The PDK used here is ASAP7 with modified .lib files: the timing, capacitance and power values were changed, while the .lef, .gds and wire RC files are unchanged. All results below are for the modified .lib, and differ from what the original PDK gives.

===== config.mk =====
export PLATFORM = asap7
export DESIGN_NAME = bluetooth_cmd_streamer_flat
export DESIGN_NICKNAME = d
export VERILOG_FILES = /design/src/rtl/bluetooth_cmd_streamer_if.sv /design/src/rtl/bluetooth_cmd_streamer.sv /design/src/flat_wrapper.sv
export SDC_FILE = /design/constraint.sdc
export NUM_CORES = 1
export LEC_CHECK = 0
export BUFFER_PORTS_ARGS = -buffer_cell BUFx4_ASAP7_75t_R
export CORE_ASPECT_RATIO = 1.25
export CORE_MARGIN = 1.5
export CORE_UTILIZATION = 45
export CORNER = WC
export CTS_CLUSTER_DIAMETER = 15
export DETAILED_ROUTE_END_ITERATION = 7
export GPL_TIMING_DRIVEN = 0
export PLACE_DENSITY_LB_ADDON = 0.15
export SETUP_SLACK_MARGIN = 2.0
export SYNTH_ARGS = -nofsm -noshare
export SYNTH_HDL_FRONTEND = slang
export SYNTH_SLANG_ARGS = --single-unit
export WC_NLDM_LIB_FILES = /design/modified/asap7sc7p5t_AO_RVT_SS_nldm_211120.lib /design/modified/asap7sc7p5t_INVBUF_RVT_SS_nldm_220122.lib /design/modified/asap7sc7p5t_OA_RVT_SS_nldm_211120.lib /design/modified/asap7sc7p5t_SIMPLE_RVT_SS_nldm_211120.lib /design/modified/asap7sc7p5t_SEQ_RVT_SS_nldm_220123.lib

===== constraint.sdc =====
# times in ps, capacitances in fF
create_clock -name clk -period 610 [get_ports clk]
set_input_delay 30.5 -clock clk [delete_from_list [all_inputs] [get_ports clk]]
set_output_delay 30.5 -clock clk [all_outputs]
set_load 1 [all_outputs]

===== src/rtl/bluetooth_cmd_streamer_if.sv =====
// Command/stream bundle for the Bluetooth ASCII command streamer.
// The master side is the streamer itself: it consumes the command request
// and downstream ready, and produces the byte stream plus status pulses.
interface bluetooth_cmd_streamer_if #(
  parameter int DATA_W = 32
);
  logic [DATA_W-1:0] input_data;
  logic [3:0]        command_select;
  logic              start;
  logic [7:0]        tx_data;
  logic              tx_valid;
  logic              tx_ready;
  logic              busy;
  logic              done;
  logic              error;

  modport master (
    input  input_data,
    input  command_select,
    input  start,
    input  tx_ready,
    output tx_data,
    output tx_valid,
    output busy,
    output done,
    output error
  );

  modport slave (
    output input_data,
    output command_select,
    output start,
    output tx_ready,
    input  tx_data,
    input  tx_valid,
    input  busy,
    input  done,
    input  error
  );
endinterface


===== src/rtl/bluetooth_cmd_streamer.sv =====
// Bluetooth command streamer: turns a command code plus payload into an
// ASCII packet (header, hex payload, optional XOR checksum, CR, LF) and
// streams it one byte per accepted transfer over a valid/ready handshake.
module bluetooth_cmd_streamer #(
  parameter int DATA_W      = 32,
  parameter bit CHECKSUM_EN = 1'b0
) (
  input  logic                  clk,
  input  logic                  reset,
  bluetooth_cmd_streamer_if.master bus
);

  localparam int NIBBLES = DATA_W / 4;
  localparam int CNT_W   = 5;

  localparam logic [3:0] CMD_SEND   = 4'h1;
  localparam logic [3:0] CMD_WRITE  = 4'h2;
  localparam logic [3:0] CMD_READ   = 4'h3;
  localparam logic [3:0] CMD_STATUS = 4'h4;

  localparam logic [7:0] CHAR_CR = 8'h0D;
  localparam logic [7:0] CHAR_LF = 8'h0A;

  typedef enum logic [2:0] {
    S_IDLE,
    S_HDR,
    S_PAYLOAD,
    S_CKSUM,
    S_CR,
    S_LF,
    S_DONE
  } state_t;

  // Uppercase ASCII for one hex nibble.
  function automatic logic [7:0] hex_char(input logic [3:0] n);
    logic [7:0] c;
    if (n < 4'd10) c = {4'h3, n};
    else           c = 8'h37 + {4'h0, n};
    return c;
  endfunction

  // Header character for a latched (already legal) command.
  function automatic logic [7:0] header_char(input logic [3:0] cmd);
    logic [7:0] c;
    case (cmd)
      CMD_SEND:   c = 8'h53;
      CMD_WRITE:  c = 8'h57;
      CMD_READ:   c = 8'h52;
      CMD_STATUS: c = 8'h51;
      default:    c = 8'h00;
    endcase
    return c;
  endfunction

  state_t            state_q, state_d;
  logic [DATA_W-1:0] data_q, data_d;
  logic [3:0]        cmd_q, cmd_d;
  logic [CNT_W-1:0]  cnt_q, cnt_d;
  logic [7:0]        cksum_q, cksum_d;
  logic              error_q, error_d;

  logic [7:0]        tx_data_c;
  logic              tx_valid_c;
  logic              xfer;
  logic              cmd_legal;
  state_t            after_payload;

  // The state after the payload depends only on whether a checksum is sent.
  assign after_payload = CHECKSUM_EN ? S_CKSUM : S_CR;

  assign cmd_legal = (bus.command_select == CMD_SEND)  ||
                     (bus.command_select == CMD_WRITE) ||
                     (bus.command_select == CMD_READ)  ||
                     (bus.command_select == CMD_STATUS);

  assign xfer = tx_valid_c & bus.tx_ready;

  // Byte presented to the sink, derived purely from state so it is zero and
  // invalid the instant the state machine falls back to IDLE.
  always_comb begin
    tx_valid_c = 1'b0;
    tx_data_c  = 8'h00;
    case (state_q)
      S_HDR: begin
        tx_valid_c = 1'b1;
        tx_data_c  = header_char(cmd_q);
      end
      S_PAYLOAD: begin
        tx_valid_c = 1'b1;
        tx_data_c  = hex_char(data_q[DATA_W-1 -: 4]);
      end
      S_CKSUM: begin
        tx_valid_c = 1'b1;
        tx_data_c  = cnt_q[0] ? hex_char(cksum_q[7:4]) : hex_char(cksum_q[3:0]);
      end
      S_CR: begin
        tx_valid_c = 1'b1;
        tx_data_c  = CHAR_CR;
      end
      S_LF: begin
        tx_valid_c = 1'b1;
        tx_data_c  = CHAR_LF;
      end
      default: begin
        tx_valid_c = 1'b0;
        tx_data_c  = 8'h00;
      end
    endcase
  end

  // Next-state logic: every state only advances on an accepted transfer, so
  // backpressure simply holds the current byte in place.
  always_comb begin
    state_d = state_q;
    data_d  = data_q;
    cmd_d   = cmd_q;
    cnt_d   = cnt_q;
    cksum_d = cksum_q;
    error_d = 1'b0;

    case (state_q)
      S_IDLE: begin
        if (bus.start) begin
          if (cmd_legal) begin
            state_d = S_HDR;
            cmd_d   = bus.command_select;
            cksum_d = 8'h00;
            if (bus.command_select == CMD_READ) begin
              // READ sends only the low byte; park it at the top so the
              // payload shifter always emits from the MSB end.
              data_d = DATA_W'(bus.input_data[7:0]) << (DATA_W - 8);
              cnt_d  = CNT_W'(1);
            end else begin
              data_d = bus.input_data;
              cnt_d  = CNT_W'(NIBBLES - 1);
            end
          end else begin
            error_d = 1'b1;
          end
        end
      end

      S_HDR: begin
        if (xfer) begin
          cksum_d = cksum_q ^ tx_data_c;
          if (cmd_q == CMD_STATUS) begin
            state_d = after_payload;
            cnt_d   = CNT_W'(1);
          end else begin
            state_d = S_PAYLOAD;
          end
        end
      end

      S_PAYLOAD: begin
        if (xfer) begin
          cksum_d = cksum_q ^ tx_data_c;
          data_d  = data_q << 4;
          if (cnt_q == '0) begin
            state_d = after_payload;
            cnt_d   = CNT_W'(1);
          end else begin
            cnt_d = cnt_q - CNT_W'(1);
          end
        end
      end

      S_CKSUM: begin
        if (xfer) begin
          if (cnt_q[0]) cnt_d   = '0;
          else          state_d = S_CR;
        end
      end

      S_CR: begin
        if (xfer) state_d = S_LF;
      end

      S_LF: begin
        if (xfer) state_d = S_DONE;
      end

      S_DONE: begin
        state_d = S_IDLE;
      end

      default: begin
        state_d = S_IDLE;
      end
    endcase
  end

  // State and latched packet registers; reset wipes everything at once.
  always_ff @(posedge clk or negedge reset) begin
    if (!reset) begin
      state_q <= S_IDLE;
      data_q  <= '0;
      cmd_q   <= '0;
      cnt_q   <= '0;
      cksum_q <= '0;
      error_q <= 1'b0;
    end else begin
      state_q <= state_d;
      data_q  <= data_d;
      cmd_q   <= cmd_d;
      cnt_q   <= cnt_d;
      cksum_q <= cksum_d;
      error_q <= error_d;
    end
  end

  assign bus.tx_data  = tx_data_c;
  assign bus.tx_valid = tx_valid_c;
  assign bus.busy     = (state_q != S_IDLE) && (state_q != S_DONE);
  assign bus.done     = (state_q == S_DONE);
  assign bus.error    = error_q;

endmodule


===== src/flat_wrapper.sv =====
// flat-port wrapper written by rule: the top's interface ports become plain ports
module bluetooth_cmd_streamer_flat 
#(
  parameter int DATA_W      = 32,
  parameter bit CHECKSUM_EN = 1'b0
)
  (clk, reset, bus_input_data, bus_command_select, bus_start, bus_tx_ready, bus_tx_data, bus_tx_valid, bus_busy, bus_done, bus_error);
  bluetooth_cmd_streamer_if #(.DATA_W(DATA_W)) bus_i ();
  input  logic clk;
  input  logic reset;
  input wire logic [$bits(bus_i.input_data)-1:0] bus_input_data;
  input wire logic [$bits(bus_i.command_select)-1:0] bus_command_select;
  input wire logic [$bits(bus_i.start)-1:0] bus_start;
  input wire logic [$bits(bus_i.tx_ready)-1:0] bus_tx_ready;
  output wire logic [$bits(bus_i.tx_data)-1:0] bus_tx_data;
  output wire logic [$bits(bus_i.tx_valid)-1:0] bus_tx_valid;
  output wire logic [$bits(bus_i.busy)-1:0] bus_busy;
  output wire logic [$bits(bus_i.done)-1:0] bus_done;
  output wire logic [$bits(bus_i.error)-1:0] bus_error;
  assign bus_i.input_data = bus_input_data;
  assign bus_i.command_select = bus_command_select;
  assign bus_i.start = bus_start;
  assign bus_i.tx_ready = bus_tx_ready;
  assign bus_tx_data = bus_i.tx_data;
  assign bus_tx_valid = bus_i.tx_valid;
  assign bus_busy = bus_i.busy;
  assign bus_done = bus_i.done;
  assign bus_error = bus_i.error;
  bluetooth_cmd_streamer #(.DATA_W(DATA_W), .CHECKSUM_EN(CHECKSUM_EN)) u_core (.clk(clk), .reset(reset), .bus(bus_i));
endmodule

===== asap7_excerpts/config.mk =====
# Excerpt of asap7/config.mk
# A value set with ?= is a default, which the design's own settings replace.
export DONT_USE_CELLS          = *x1p*_ASAP7* *xp*_ASAP7*
export DONT_USE_CELLS          += SDF* ICG*
export PLACE_DENSITY ?= 0.60
export MIN_ROUTING_LAYER       ?= M2
export MIN_CLK_ROUTING_LAYER   ?= M4
export MAX_ROUTING_LAYER       ?= M7

===== asap7_excerpts/tech.lef =====
# Excerpt of asap7/lef/asap7_tech_1x_201209.lef
LAYER M1
  TYPE ROUTING ;
  DIRECTION VERTICAL ;
  PITCH 0.036 ;
  WIDTH 0.018 ;
END M1
LAYER M2
  TYPE ROUTING ;
  DIRECTION HORIZONTAL ;
  WIDTH 0.018 ;
  PITCH 0.045 0.036 ;
END M2
LAYER M3
  TYPE ROUTING ;
  DIRECTION VERTICAL ;
  PITCH 0.036 ;
  WIDTH 0.018 ;
END M3
LAYER M4
  TYPE ROUTING ;
  DIRECTION HORIZONTAL ;
  PITCH 0.048 ;
  WIDTH 0.024 ;
END M4
LAYER M5
  TYPE ROUTING ;
  DIRECTION VERTICAL ;
  PITCH 0.048 ;
  WIDTH 0.024 ;
END M5
LAYER M6
  TYPE ROUTING ;
  DIRECTION HORIZONTAL ;
  PITCH 0.064 ;
  WIDTH 0.032 ;
END M6
LAYER M7
  TYPE ROUTING ;
  DIRECTION VERTICAL ;
  PITCH 0.064 ;
  WIDTH 0.032 ;
  TYPE ROUTING ;
  DIRECTION VERTICAL ;
END M7
# Excerpt of asap7/lef/asap7sc7p5t_28_R_1x_220121a.lef
SITE asap7sc7p5t
  CLASS CORE ;
  SIZE 0.054 BY 0.270 ;
END asap7sc7p5t

===== asap7_excerpts/setRC.tcl =====
# Excerpt of asap7/setRC.tcl
# kohm/um and fF/um, for estimates until the routed wires are extracted.
set_layer_rc -layer M2 -resistance 4.62311E-02 -capacitance 1.84542E-01
set_layer_rc -layer M3 -resistance 3.63251E-02 -capacitance 1.53955E-01
set_layer_rc -layer M4 -resistance 2.03083E-02 -capacitance 1.89434E-01
set_layer_rc -layer M5 -resistance 1.93005E-02 -capacitance 1.71593E-01
set_layer_rc -layer M6 -resistance 1.18619E-02 -capacitance 1.76146E-01
set_layer_rc -layer M7 -resistance 1.25311E-02 -capacitance 1.47030E-01
set_wire_rc -signal -resistance 3.23151E-02 -capacitance 1.73323E-01
set_wire_rc -clock -resistance 5.13971E-02 -capacitance 1.44549E-01

===== asap7_excerpts/modified/cells.lib =====
/* Modified .lib (not the original ASAP7 values) */
/* An excerpt, not the whole library; the values are the modified ones that the flow read. Cells:
   for some kinds of gate, the type with the most instances after synthesis. It also covers part of
   the worst setup path after synthesis. Delay tables are given for some arcs of that path, cut to
   the rows and columns near its slews and loads. Where several tables fit an arc's edges, the
   slowest sets its delay; tables that set no delay on this path are left out. The other tables are
   samples, cut to their first index points. All files have the units and conditions of the first.
   Other cells, attributes and tables are omitted. */
/* /design/modified/asap7sc7p5t_AO_RVT_SS_nldm_211120.lib (modified) */
library (asap7sc7p5t_AO_RVT_SS_nldm_211120) {
  delay_model : table_lookup;
  capacitive_load_unit (1,ff);
  leakage_power_unit : "1pW";
  time_unit : "1ps";
  voltage_unit : "1V";
  nom_voltage : 0.63;
  lu_table_template (delay_template_7x7_x1) {
    variable_1 : input_net_transition;
    variable_2 : total_output_net_capacitance;
  }
  power_lut_template (power_template_7x7_x1) {
    variable_1 : input_transition_time;
    variable_2 : total_output_net_capacitance;
  }
  cell (AO221x1_ASAP7_75t_R) {
    area : 0.1458;
    leakage_power () {
      value : 2142.66;
    }
    pin (Y) {
      direction : output;
      function : "(A1 * A2) + (B1 * B2) + (C)";
      internal_power () {
        related_pin : "C";
        when : "(!A1 * !A2 * !B1 * !B2)";
        rise_power (power_template_7x7_x1) {
          index_1 ("5, 10, 20");
          index_2 ("0.72, 1.44");
          values ( \
            "0.0602958, 0.0623762", \
            "0.0593383, 0.0614704", \
            "0.0571244, 0.0589152" \
          );
        }
      }
    }
    pin (A1) {
      direction : input;
      capacitance : 0.371582;
    }
    pin (A2) {
      direction : input;
      capacitance : 0.343968;
    }
    pin (B1) {
      direction : input;
      capacitance : 0.411108;
    }
    pin (B2) {
      direction : input;
      capacitance : 0.383402;
    }
    pin (C) {
      direction : input;
      capacitance : 0.380711;
    }
  }
  cell (AOI21x1_ASAP7_75t_R) {
    area : 0.11664;
    pin (Y) {
      direction : output;
      function : "(!A1 * !B) + (!A2 * !B)";
      timing () {
        related_pin : "A1";
        timing_sense : negative_unate;
        timing_type : combinational;
        cell_rise (delay_template_7x7_x1) {
          index_1 ("20, 40");
          index_2 ("0.36, 0.72");
          values ( \
            "14.7092, 17.1764", \
            "17.4211, 20.4657" \
          );
        }
      }
    }
    pin (A1) {
      direction : input;
      capacitance : 0.875032;
    }
    pin (A2) {
      direction : input;
      capacitance : 0.752549;
    }
    pin (B) {
      direction : input;
      capacitance : 0.906397;
    }
  }
}
/* /design/modified/asap7sc7p5t_INVBUF_RVT_SS_nldm_220122.lib (modified) */
library (asap7sc7p5t_INVBUF_RVT_SS_nldm_211120) {
  lu_table_template (delay_template_7x7_x1) {
    variable_1 : input_net_transition;
    variable_2 : total_output_net_capacitance;
  }
  cell (BUFx2_ASAP7_75t_R) {
    area : 0.0729;
    leakage_power () {
      value : 1735.03;
    }
    pin (Y) {
      direction : output;
      function : "A";
    }
    pin (A) {
      direction : input;
      capacitance : 0.39507;
    }
  }
  cell (BUFx6f_ASAP7_75t_R) {
    area : 0.1458;
    pin (Y) {
      direction : output;
      function : "A";
      timing () {
        related_pin : "A";
        timing_sense : positive_unate;
        timing_type : combinational;
        cell_rise (delay_template_7x7_x1) {
          index_1 ("40, 80");
          index_2 ("5.76, 11.52, 23.04");
          values ( \
            "32.0422, 37.9907, 49.1615", \
            "40.3832, 46.4161, 57.6307" \
          );
        }
      }
    }
    pin (A) {
      direction : input;
      capacitance : 0.873007;
    }
  }
  cell (INVx1_ASAP7_75t_R) {
    area : 0.04374;
    leakage_power () {
      value : 954.663;
    }
    pin (Y) {
      direction : output;
      function : "!A";
    }
    pin (A) {
      direction : input;
      capacitance : 0.474588;
    }
  }
  cell (INVx4_ASAP7_75t_R) {
    area : 0.08748;
    pin (Y) {
      direction : output;
      function : "!A";
      timing () {
        related_pin : "A";
        timing_sense : negative_unate;
        timing_type : combinational;
        cell_fall (delay_template_7x7_x1) {
          index_1 ("20, 40, 80");
          index_2 ("2.88, 5.76");
          values ( \
            "13.0035, 17.208", \
            "17.522, 23.4462", \
            "23.6324, 31.8768" \
          );
        }
      }
    }
    pin (A) {
      direction : input;
      capacitance : 1.78017;
    }
  }
}
/* /design/modified/asap7sc7p5t_OA_RVT_SS_nldm_211120.lib (modified) */
library (asap7sc7p5t_OA_RVT_SS_nldm_211120) {
  lu_table_template (delay_template_7x7_x1) {
    variable_1 : input_net_transition;
    variable_2 : total_output_net_capacitance;
  }
  power_lut_template (power_template_7x7_x1) {
    variable_1 : input_transition_time;
    variable_2 : total_output_net_capacitance;
  }
  cell (OA21x2_ASAP7_75t_R) {
    area : 0.10206;
    leakage_power () {
      value : 2720.29;
    }
    pin (Y) {
      direction : output;
      function : "(A1 * B) + (A2 * B)";
      internal_power () {
        related_pin : "B";
        when : "(!A1 * A2)";
        rise_power (power_template_7x7_x1) {
          index_1 ("5, 10");
          index_2 ("1.44, 2.88, 5.76");
          values ( \
            "0.0936047, 0.0977167, 0.101548", \
            "0.092295, 0.0962622, 0.100159" \
          );
        }
      }
    }
    pin (A1) {
      direction : input;
      capacitance : 0.538655;
    }
    pin (A2) {
      direction : input;
      capacitance : 0.57007;
    }
    pin (B) {
      direction : input;
      capacitance : 0.558188;
    }
  }
  cell (OA33x2_ASAP7_75t_R) {
    area : 0.1458;
    pin (Y) {
      direction : output;
      function : "(A1 * B1) + (A1 * B2) + (A1 * B3) + (A2 * B1) + (A2 * B2) + (A2 * B3) + (A3 * B1) + (A3 * B2) + (A3 * B3)";
      timing () {
        related_pin : "B1";
        timing_sense : positive_unate;
        timing_type : combinational;
        when : "(A1 * !A2 * !A3 * !B2 * !B3)";
        cell_fall (delay_template_7x7_x1) {
          index_1 ("40, 80");
          index_2 ("1.44, 2.88");
          values ( \
            "70.1655, 77.9761", \
            "77.3852, 85.1694" \
          );
        }
      }
    }
    pin (A1) {
      direction : input;
      capacitance : 0.499244;
    }
    pin (A2) {
      direction : input;
      capacitance : 0.469647;
    }
    pin (A3) {
      direction : input;
      capacitance : 0.53445;
    }
    pin (B1) {
      direction : input;
      capacitance : 0.532701;
    }
    pin (B2) {
      direction : input;
      capacitance : 0.511987;
    }
    pin (B3) {
      direction : input;
      capacitance : 0.570443;
    }
  }
}
/* /design/modified/asap7sc7p5t_SIMPLE_RVT_SS_nldm_211120.lib (modified) */
library (asap7sc7p5t_SIMPLE_RVT_SS_nldm_211120) {
  lu_table_template (delay_template_7x7_x1) {
    variable_1 : input_net_transition;
    variable_2 : total_output_net_capacitance;
  }
  cell (AND2x2_ASAP7_75t_R) {
    area : 0.08748;
    leakage_power () {
      value : 2077.78;
    }
    pin (Y) {
      direction : output;
      function : "(A * B)";
    }
    pin (A) {
      direction : input;
      capacitance : 0.487771;
    }
    pin (B) {
      direction : input;
      capacitance : 0.534523;
    }
  }
  cell (AND3x2_ASAP7_75t_R) {
    area : 0.10206;
    pin (Y) {
      direction : output;
      function : "(A * B * C)";
      timing () {
        related_pin : "C";
        timing_sense : positive_unate;
        timing_type : combinational;
        cell_fall (delay_template_7x7_x1) {
          index_1 ("20, 40");
          index_2 ("1.44, 2.88");
          values ( \
            "48.7758, 55.6807", \
            "59.5475, 66.4391" \
          );
        }
      }
    }
    pin (A) {
      direction : input;
      capacitance : 0.597394;
    }
    pin (B) {
      direction : input;
      capacitance : 0.555335;
    }
    pin (C) {
      direction : input;
      capacitance : 0.591022;
    }
  }
  cell (NAND2x1_ASAP7_75t_R) {
    area : 0.08748;
    leakage_power () {
      value : 1234.08;
    }
    pin (Y) {
      direction : output;
      function : "(!A) + (!B)";
      timing () {
        related_pin : "A";
        timing_sense : negative_unate;
        timing_type : combinational;
        cell_rise (delay_template_7x7_x1) {
          index_1 ("5, 10");
          index_2 ("0.72, 1.44, 2.88");
          values ( \
            "18.1154, 23.8596, 35.1059", \
            "20.1053, 25.8988, 37.1917" \
          );
        }
      }
    }
    pin (A) {
      direction : input;
      capacitance : 0.804662;
    }
    pin (B) {
      direction : input;
      capacitance : 0.804266;
    }
  }
  cell (NOR2x1_ASAP7_75t_R) {
    area : 0.08748;
    leakage_power () {
      value : 1595.99;
    }
    pin (Y) {
      direction : output;
      function : "(!A * !B)";
      timing () {
        related_pin : "A";
        timing_sense : negative_unate;
        timing_type : combinational;
        cell_rise (delay_template_7x7_x1) {
          index_1 ("5, 10, 20");
          index_2 ("0.72, 1.44");
          values ( \
            "13.6658, 18.2229", \
            "15.2653, 19.8562", \
            "18.0342, 22.6594" \
          );
        }
      }
    }
    pin (A) {
      direction : input;
      capacitance : 0.752164;
    }
    pin (B) {
      direction : input;
      capacitance : 0.764523;
    }
  }
  cell (OR4x1_ASAP7_75t_R) {
    area : 0.10206;
    leakage_power () {
      value : 1921.29;
    }
    pin (Y) {
      direction : output;
      function : "(A) + (B) + (C) + (D)";
      timing () {
        related_pin : "C";
        timing_sense : positive_unate;
        timing_type : combinational;
        cell_fall (delay_template_7x7_x1) {
          index_1 ("5, 10, 20");
          index_2 ("1.44, 2.88");
          values ( \
            "81.4248, 94.6702", \
            "82.7211, 95.9458", \
            "85.16, 98.389" \
          );
        }
      }
    }
    pin (A) {
      direction : input;
      capacitance : 0.487509;
    }
    pin (B) {
      direction : input;
      capacitance : 0.448694;
    }
    pin (C) {
      direction : input;
      capacitance : 0.445151;
    }
    pin (D) {
      direction : input;
      capacitance : 0.461952;
    }
  }
  cell (TIEHIx1_ASAP7_75t_R) {
    area : 0.04374;
    leakage_power () {
      value : 2.20061;
    }
    pin (H) {
      direction : output;
      function : "1";
    }
  }
  cell (XNOR2x2_ASAP7_75t_R) {
    area : 0.16038;
    leakage_power () {
      value : 5280.74;
    }
    pin (Y) {
      direction : output;
      function : "(A * B) + (!A * !B)";
      timing () {
        related_pin : "A";
        timing_sense : positive_unate;
        timing_type : combinational;
        when : "B";
        cell_rise (delay_template_7x7_x1) {
          index_1 ("5, 10");
          index_2 ("1.44, 2.88, 5.76");
          values ( \
            "45.1163, 53.4425, 67.8287", \
            "46.9886, 55.3178, 69.7054" \
          );
        }
      }
    }
    pin (A) {
      direction : input;
      capacitance : 0.748819;
    }
    pin (B) {
      direction : input;
      capacitance : 0.712797;
    }
  }
}
/* /design/modified/asap7sc7p5t_SEQ_RVT_SS_nldm_220123.lib (modified) */
library (asap7sc7p5t_SEQ_RVT_SS_nldm_220123) {
  lu_table_template (delay_template_7x7) {
    variable_1 : input_net_transition;
    variable_2 : total_output_net_capacitance;
  }
  power_lut_template (passive_power_template_7x1) {
    variable_1 : input_transition_time;
  }
  cell (DFFASRHQNx1_ASAP7_75t_R) {
    area : 0.37908;
    leakage_power () {
      value : 3764.13;
    }
    pin (QN) {
      direction : output;
      function : "IQN";
      timing () {
        related_pin : "CLK";
        timing_sense : non_unate;
        timing_type : rising_edge;
        cell_rise (delay_template_7x7) {
          index_1 ("5, 10, 20");
          index_2 ("0.72, 1.44, 2.88");
          values ( \
            "82.1981, 91.0607, 105.757", \
            "84.2059, 93.0845, 107.776", \
            "88.2588, 97.1459, 111.839" \
          );
        }
      }
    }
    pin (CLK) {
      direction : input;
      capacitance : 0.451341;
      internal_power () {
        when : "(!D * !RESETN * !SETN * !QN)";
        rise_power (passive_power_template_7x1) {
          index_1 ("5, 10");
          values ( \
            "0.191041, 0.189626" \
          );
        }
      }
    }
    pin (D) {
      direction : input;
      capacitance : 0.548923;
    }
    pin (RESETN) {
      direction : input;
      capacitance : 0.732186;
    }
    pin (SETN) {
      direction : input;
      capacitance : 1.06747;
    }
    ff (IQN,IQNN) {
      clear : "!SETN";
      clocked_on : "CLK";
      next_state : "!D";
      preset : "!RESETN";
    }
  }
}

Results with the modified .lib:
; Use of the excerpt's cells after synthesis
[synth_cells_by_type]
columns = cell_type, n, total_area_um2
row1 = DFFASRHQNx1, 52, 19.712
row2 = INVx1, 52, 2.274
row3 = OA21x2, 37, 3.776
row4 = AO221x1, 28, 4.082
row5 = AND2x2, 19, 1.662
row6 = BUFx2, 19, 1.385
row7 = NAND2x1, 15, 1.312
row8 = NOR2x1, 13, 1.137
row9 = OR4x1, 10, 1.021
row10 = AOI21x1, 7, 0.816
row11 = XNOR2x2, 5, 0.802
row12 = BUFx6f, 2, 0.292
row13 = AND3x2, 2, 0.204
row14 = OA33x2, 1, 0.146
row15 = INVx4, 1, 0.087
row16 = TIEHIx1, 1, 0.044
row17 = types not in the excerpt (21), 97, 10.119
row18 = all cells, 361, 48.872

; Cell delays on the worst setup path before layout
; OpenSTA, ideal clock, no wires.
[synth_launch]
kind = register -> register
launch_clk_at_ps = 0.0
[synth_arcs]
columns = cell_type, pins, edge_in_out, input_slew_ps, load_cap_fF, arc_delay_ps
row1 = DFFASRHQNx1, CLK->QN, rise->rise, 0.0, 2.48, 99.7
row2 = BUFx6f, A->Y, rise->rise, 61.6, 6.71, 37.5
row3 = INVx4, A->Y, rise->fall, 20.8, 4.62, 15.8
row4 = OR4x1, C->Y, fall->fall, 16.5, 1.72, 86.9
row5 = OA33x2, B1->Y, fall->fall, 43.0, 0.58, 66.0
row6 = AND3x2, C->Y, fall->fall, 24.6, 1.99, 53.9
row7 = OR3x1, B->Y, fall->fall, 25.4, 0.88, 62.9
row8 = AOI21x1, A1->Y, fall->rise, 26.9, 0.55, 17.0
[synth_path_end]
arrival_ps = 439.7
required_time_ps = 569.3
path_slack_ps = 129.6

Results with the modified .lib:
==> metrics.yaml <==
status:
  outcome: "finished, final reports clean"
floorplan:
  fp.dieW_microns: 12.3
  fp.dieArea_sq_um: 181
  core_sq_um: 105
  chipHeight_microns: 14.7
  io_pins: 52
  rows: 42
  start_util_pct: 46.4
placed_design:
  hpwl_microns: 839
  preCtsSetupSlack_ps: 98.9
  io_buffers: 50
  place.gp.congestion: 0.534
routing:
  wire_per_inst_microns: 2.01
  vias: 3816
  first_pass_iters: 4
  remaining_drc_errors: 0
  wl_mm: 1.12
  antenna_left: 0
  via_per_inst: 6.83
  drt_first_iter_violations: 166
setup_path:
  crit_path_start_kind: "register"
  r2r-end: "u_core.cksum_q[2]"
  rr_startpoint: "u_core.state_q[2]"
  crit_start: "u_core.cmd_q[0]"
  cp.required_ps: 580
  crit_fanout: 5
  r2r_slack_ps: 94
  crit_arrival_ps: 536
  end_kind: "output pin"
  path_class: "reg -> out"
  worst_r2r_path_depth: 7
timing:
  finalHoldViolCount: 0
  rsz0062_at_grt: "no"
  max_freq_mhz: 1760
  maxSlewHeadroom_pct: 53.4
  setup_viol: 0
  setup_ws_ps: 43.2
  final.setup.tns_ps: 0
  period_share_pct: 92.9
  fin_skew_ps: 4.96
  period_needed_ps: 567
  drv_slew: 0
  worst_slew_pin_slew_ps: 149
  holdWs_ps: 9.33
clock_network:
  path_clk_slew_ps: 39
  cts_root_buffer: "BUFx4"
  clock-sinks: 52
  cts_buffer_depth: 2
  clk_latency_ps: 73
  cts_max_level: 2
  cts-resized-gates: 0
  cts_buffers: 5
  tritoncts: "built"
grt:
  grt_usage_pct: 7.57
  grt_max_degree: 43
  overflow: 0
  grt_pass1_vias: 3504
  grt_pass1_wl_mm: 1.76
synth:
  yosys-top-cells-area: "DFFASRHQNx1 (40%), AO221x1 (8.4%), OA21x2 (7.7%), AO21x1 (4.8%), INVx1 (4.7%)"
  synth_top_area_share_pct: 40.3
  ys_warn_count: 1
  ys_seq_area_share_pct: 40.3
  mappedNetlistArea_sq_um: 48.9
  syn_area_per_cell_sq_um: 0.135
  synth_cells: 361
  synth-seq-cells: 52
  ys_types: 37
  synth.largest_area_cell: "DFFASRHQNx1"
hold_path:
  hp-class: "in -> async"
run:
  cap_violations: 0
pwr:
  power.total_uw: 451
  ir_drop_uv: 2580
  powerDensity_nw_per_um2: 7550
  power.leakage_nw: 648
cells_and_area:
  mostFrequentLayoutCell: "BUFx4"
  nFillCells: 581
  diodes: 0
  final_nets: 515
  drive_gt1_share_pct: 38.5
  area_delta_synth_final_pct: 22.3
  mostFrequentLayoutCells: "BUFx4 (55), INVx1 (52), DFFASRHQNx1 (52), TIEHIx1 (52), OA21x2 (37)"
layer usage:
| metal | track usage [%] | wire length, microns |
|---|---|---|
| M7 | 0 | 0 |
| M6 | 0 | 0 |
| M5 | 1.94 | 34 |
| M4 | 1.75 | 99 |
| M3 | 16.5 | 589 |
| M2 | 16.3 | 399 |
Yosys cell counts, drive strengths merged:
cell	count
AO221	28
OR2	5
AOI21	7
AND4	6
AO32	2
AO21	31
DFFASRHQN	52
AO31	1
NOR2	13
NAND3	1
AND2	21
XOR2	3
OAI21	6
NAND2	15
AND3	11
OA211	12
BUF	29
TIELO	1
TIEHI	1
OR5	1
OR4	10
OR3	6
INV	53
OA33	1
XNOR2	7
OA21	37
AOI211	1
timing repair:
action,4_1_cts,5_1_grt
endpoints found under the hold margin,55,0
hold buffers,6,0
endpoints found under the setup margin,0,0
setup buffers,0,0
layout make-up:
class	instances	area (sq um)	area share (%)
clock buffers	5	0.510	0.854
plain buffers	29	2.43	4.07
well taps	84	2.45	4.10
tie cells	53	2.32	3.88
clock inverters	2	0.175	0.293
multi-input cells	225	24.3	40.6
repair buffers	56	5.54	9.27
flip-flops and latches	52	19.7	33.0
inverters	53	2.36	3.95
sequential cells by signal (all words and copies together) (netlist names):
register and count:
u_core.cmd_q 4, u_core.data_q 32, u_core.bus.error 1, u_core.cksum_q 7
u_core.cnt_q 5, u_core.state_q 3
power breakdown:
| group | total (mW) | internal [mW] | switching (mW) |
|---|---|---|---|
| registers | 0.141 | 0.121 | 0.0196 |
| clock network | 0.0399 | 0.0144 | 0.0254 |
| logic | 0.271 | 0.134 | 0.136 |
| total | 0.451 | 0.269 | 0.181 |
how the worst max path moves through the flow:
stage / to / slack (ps) / cells after the start
detailed placement: u_core.cksum_q[2] / 99 / 7
finish: bus_tx_data[6] / 43 / 6
global route: bus_tx_data[6] / 22 / 6
global placement: u_core.cksum_q[2] / 103 / 7
floorplan: u_core.cksum_q[2] / 130 / 7
CTS: bus_tx_data[6] / 41 / 6
critical path, stage by stage, from the launching register on:
cell,delay (ps)
DFFASRHQNx1,132
AND2x2,80
OR4x1,97
NAND2x1,50
OR2x2,55
BUFx2,22
BUFx4,28
cell families after synthesis:
group / after synthesis / share of synthesized area, %
AO/OA/AOI/OAI: 126 / 29.3
buffers and inverters: 82 / 9.82
flip-flops: 52 / 40.3
XOR/XNOR: 10 / 3.40
AND/OR/NAND/NOR: 89 / 16.9
other: 2 / 0.179
stage by stage:
| stage | area [sq um] | utilization (%) | cells |
|---|---|---|---|
| after floorplan | 51.1 | - | 412 |
| after global placement | 58.7 | 55.7 | 546 |
| final | 59.8 | 56.8 | 559 |
| after CTS | 59.8 | 56.8 | 559 |
| after global routing | 59.8 | 56.8 | 559 |
| after detailed placement | 58.7 | 55.7 | 546 |
Power figures use the tool's default switching activity.
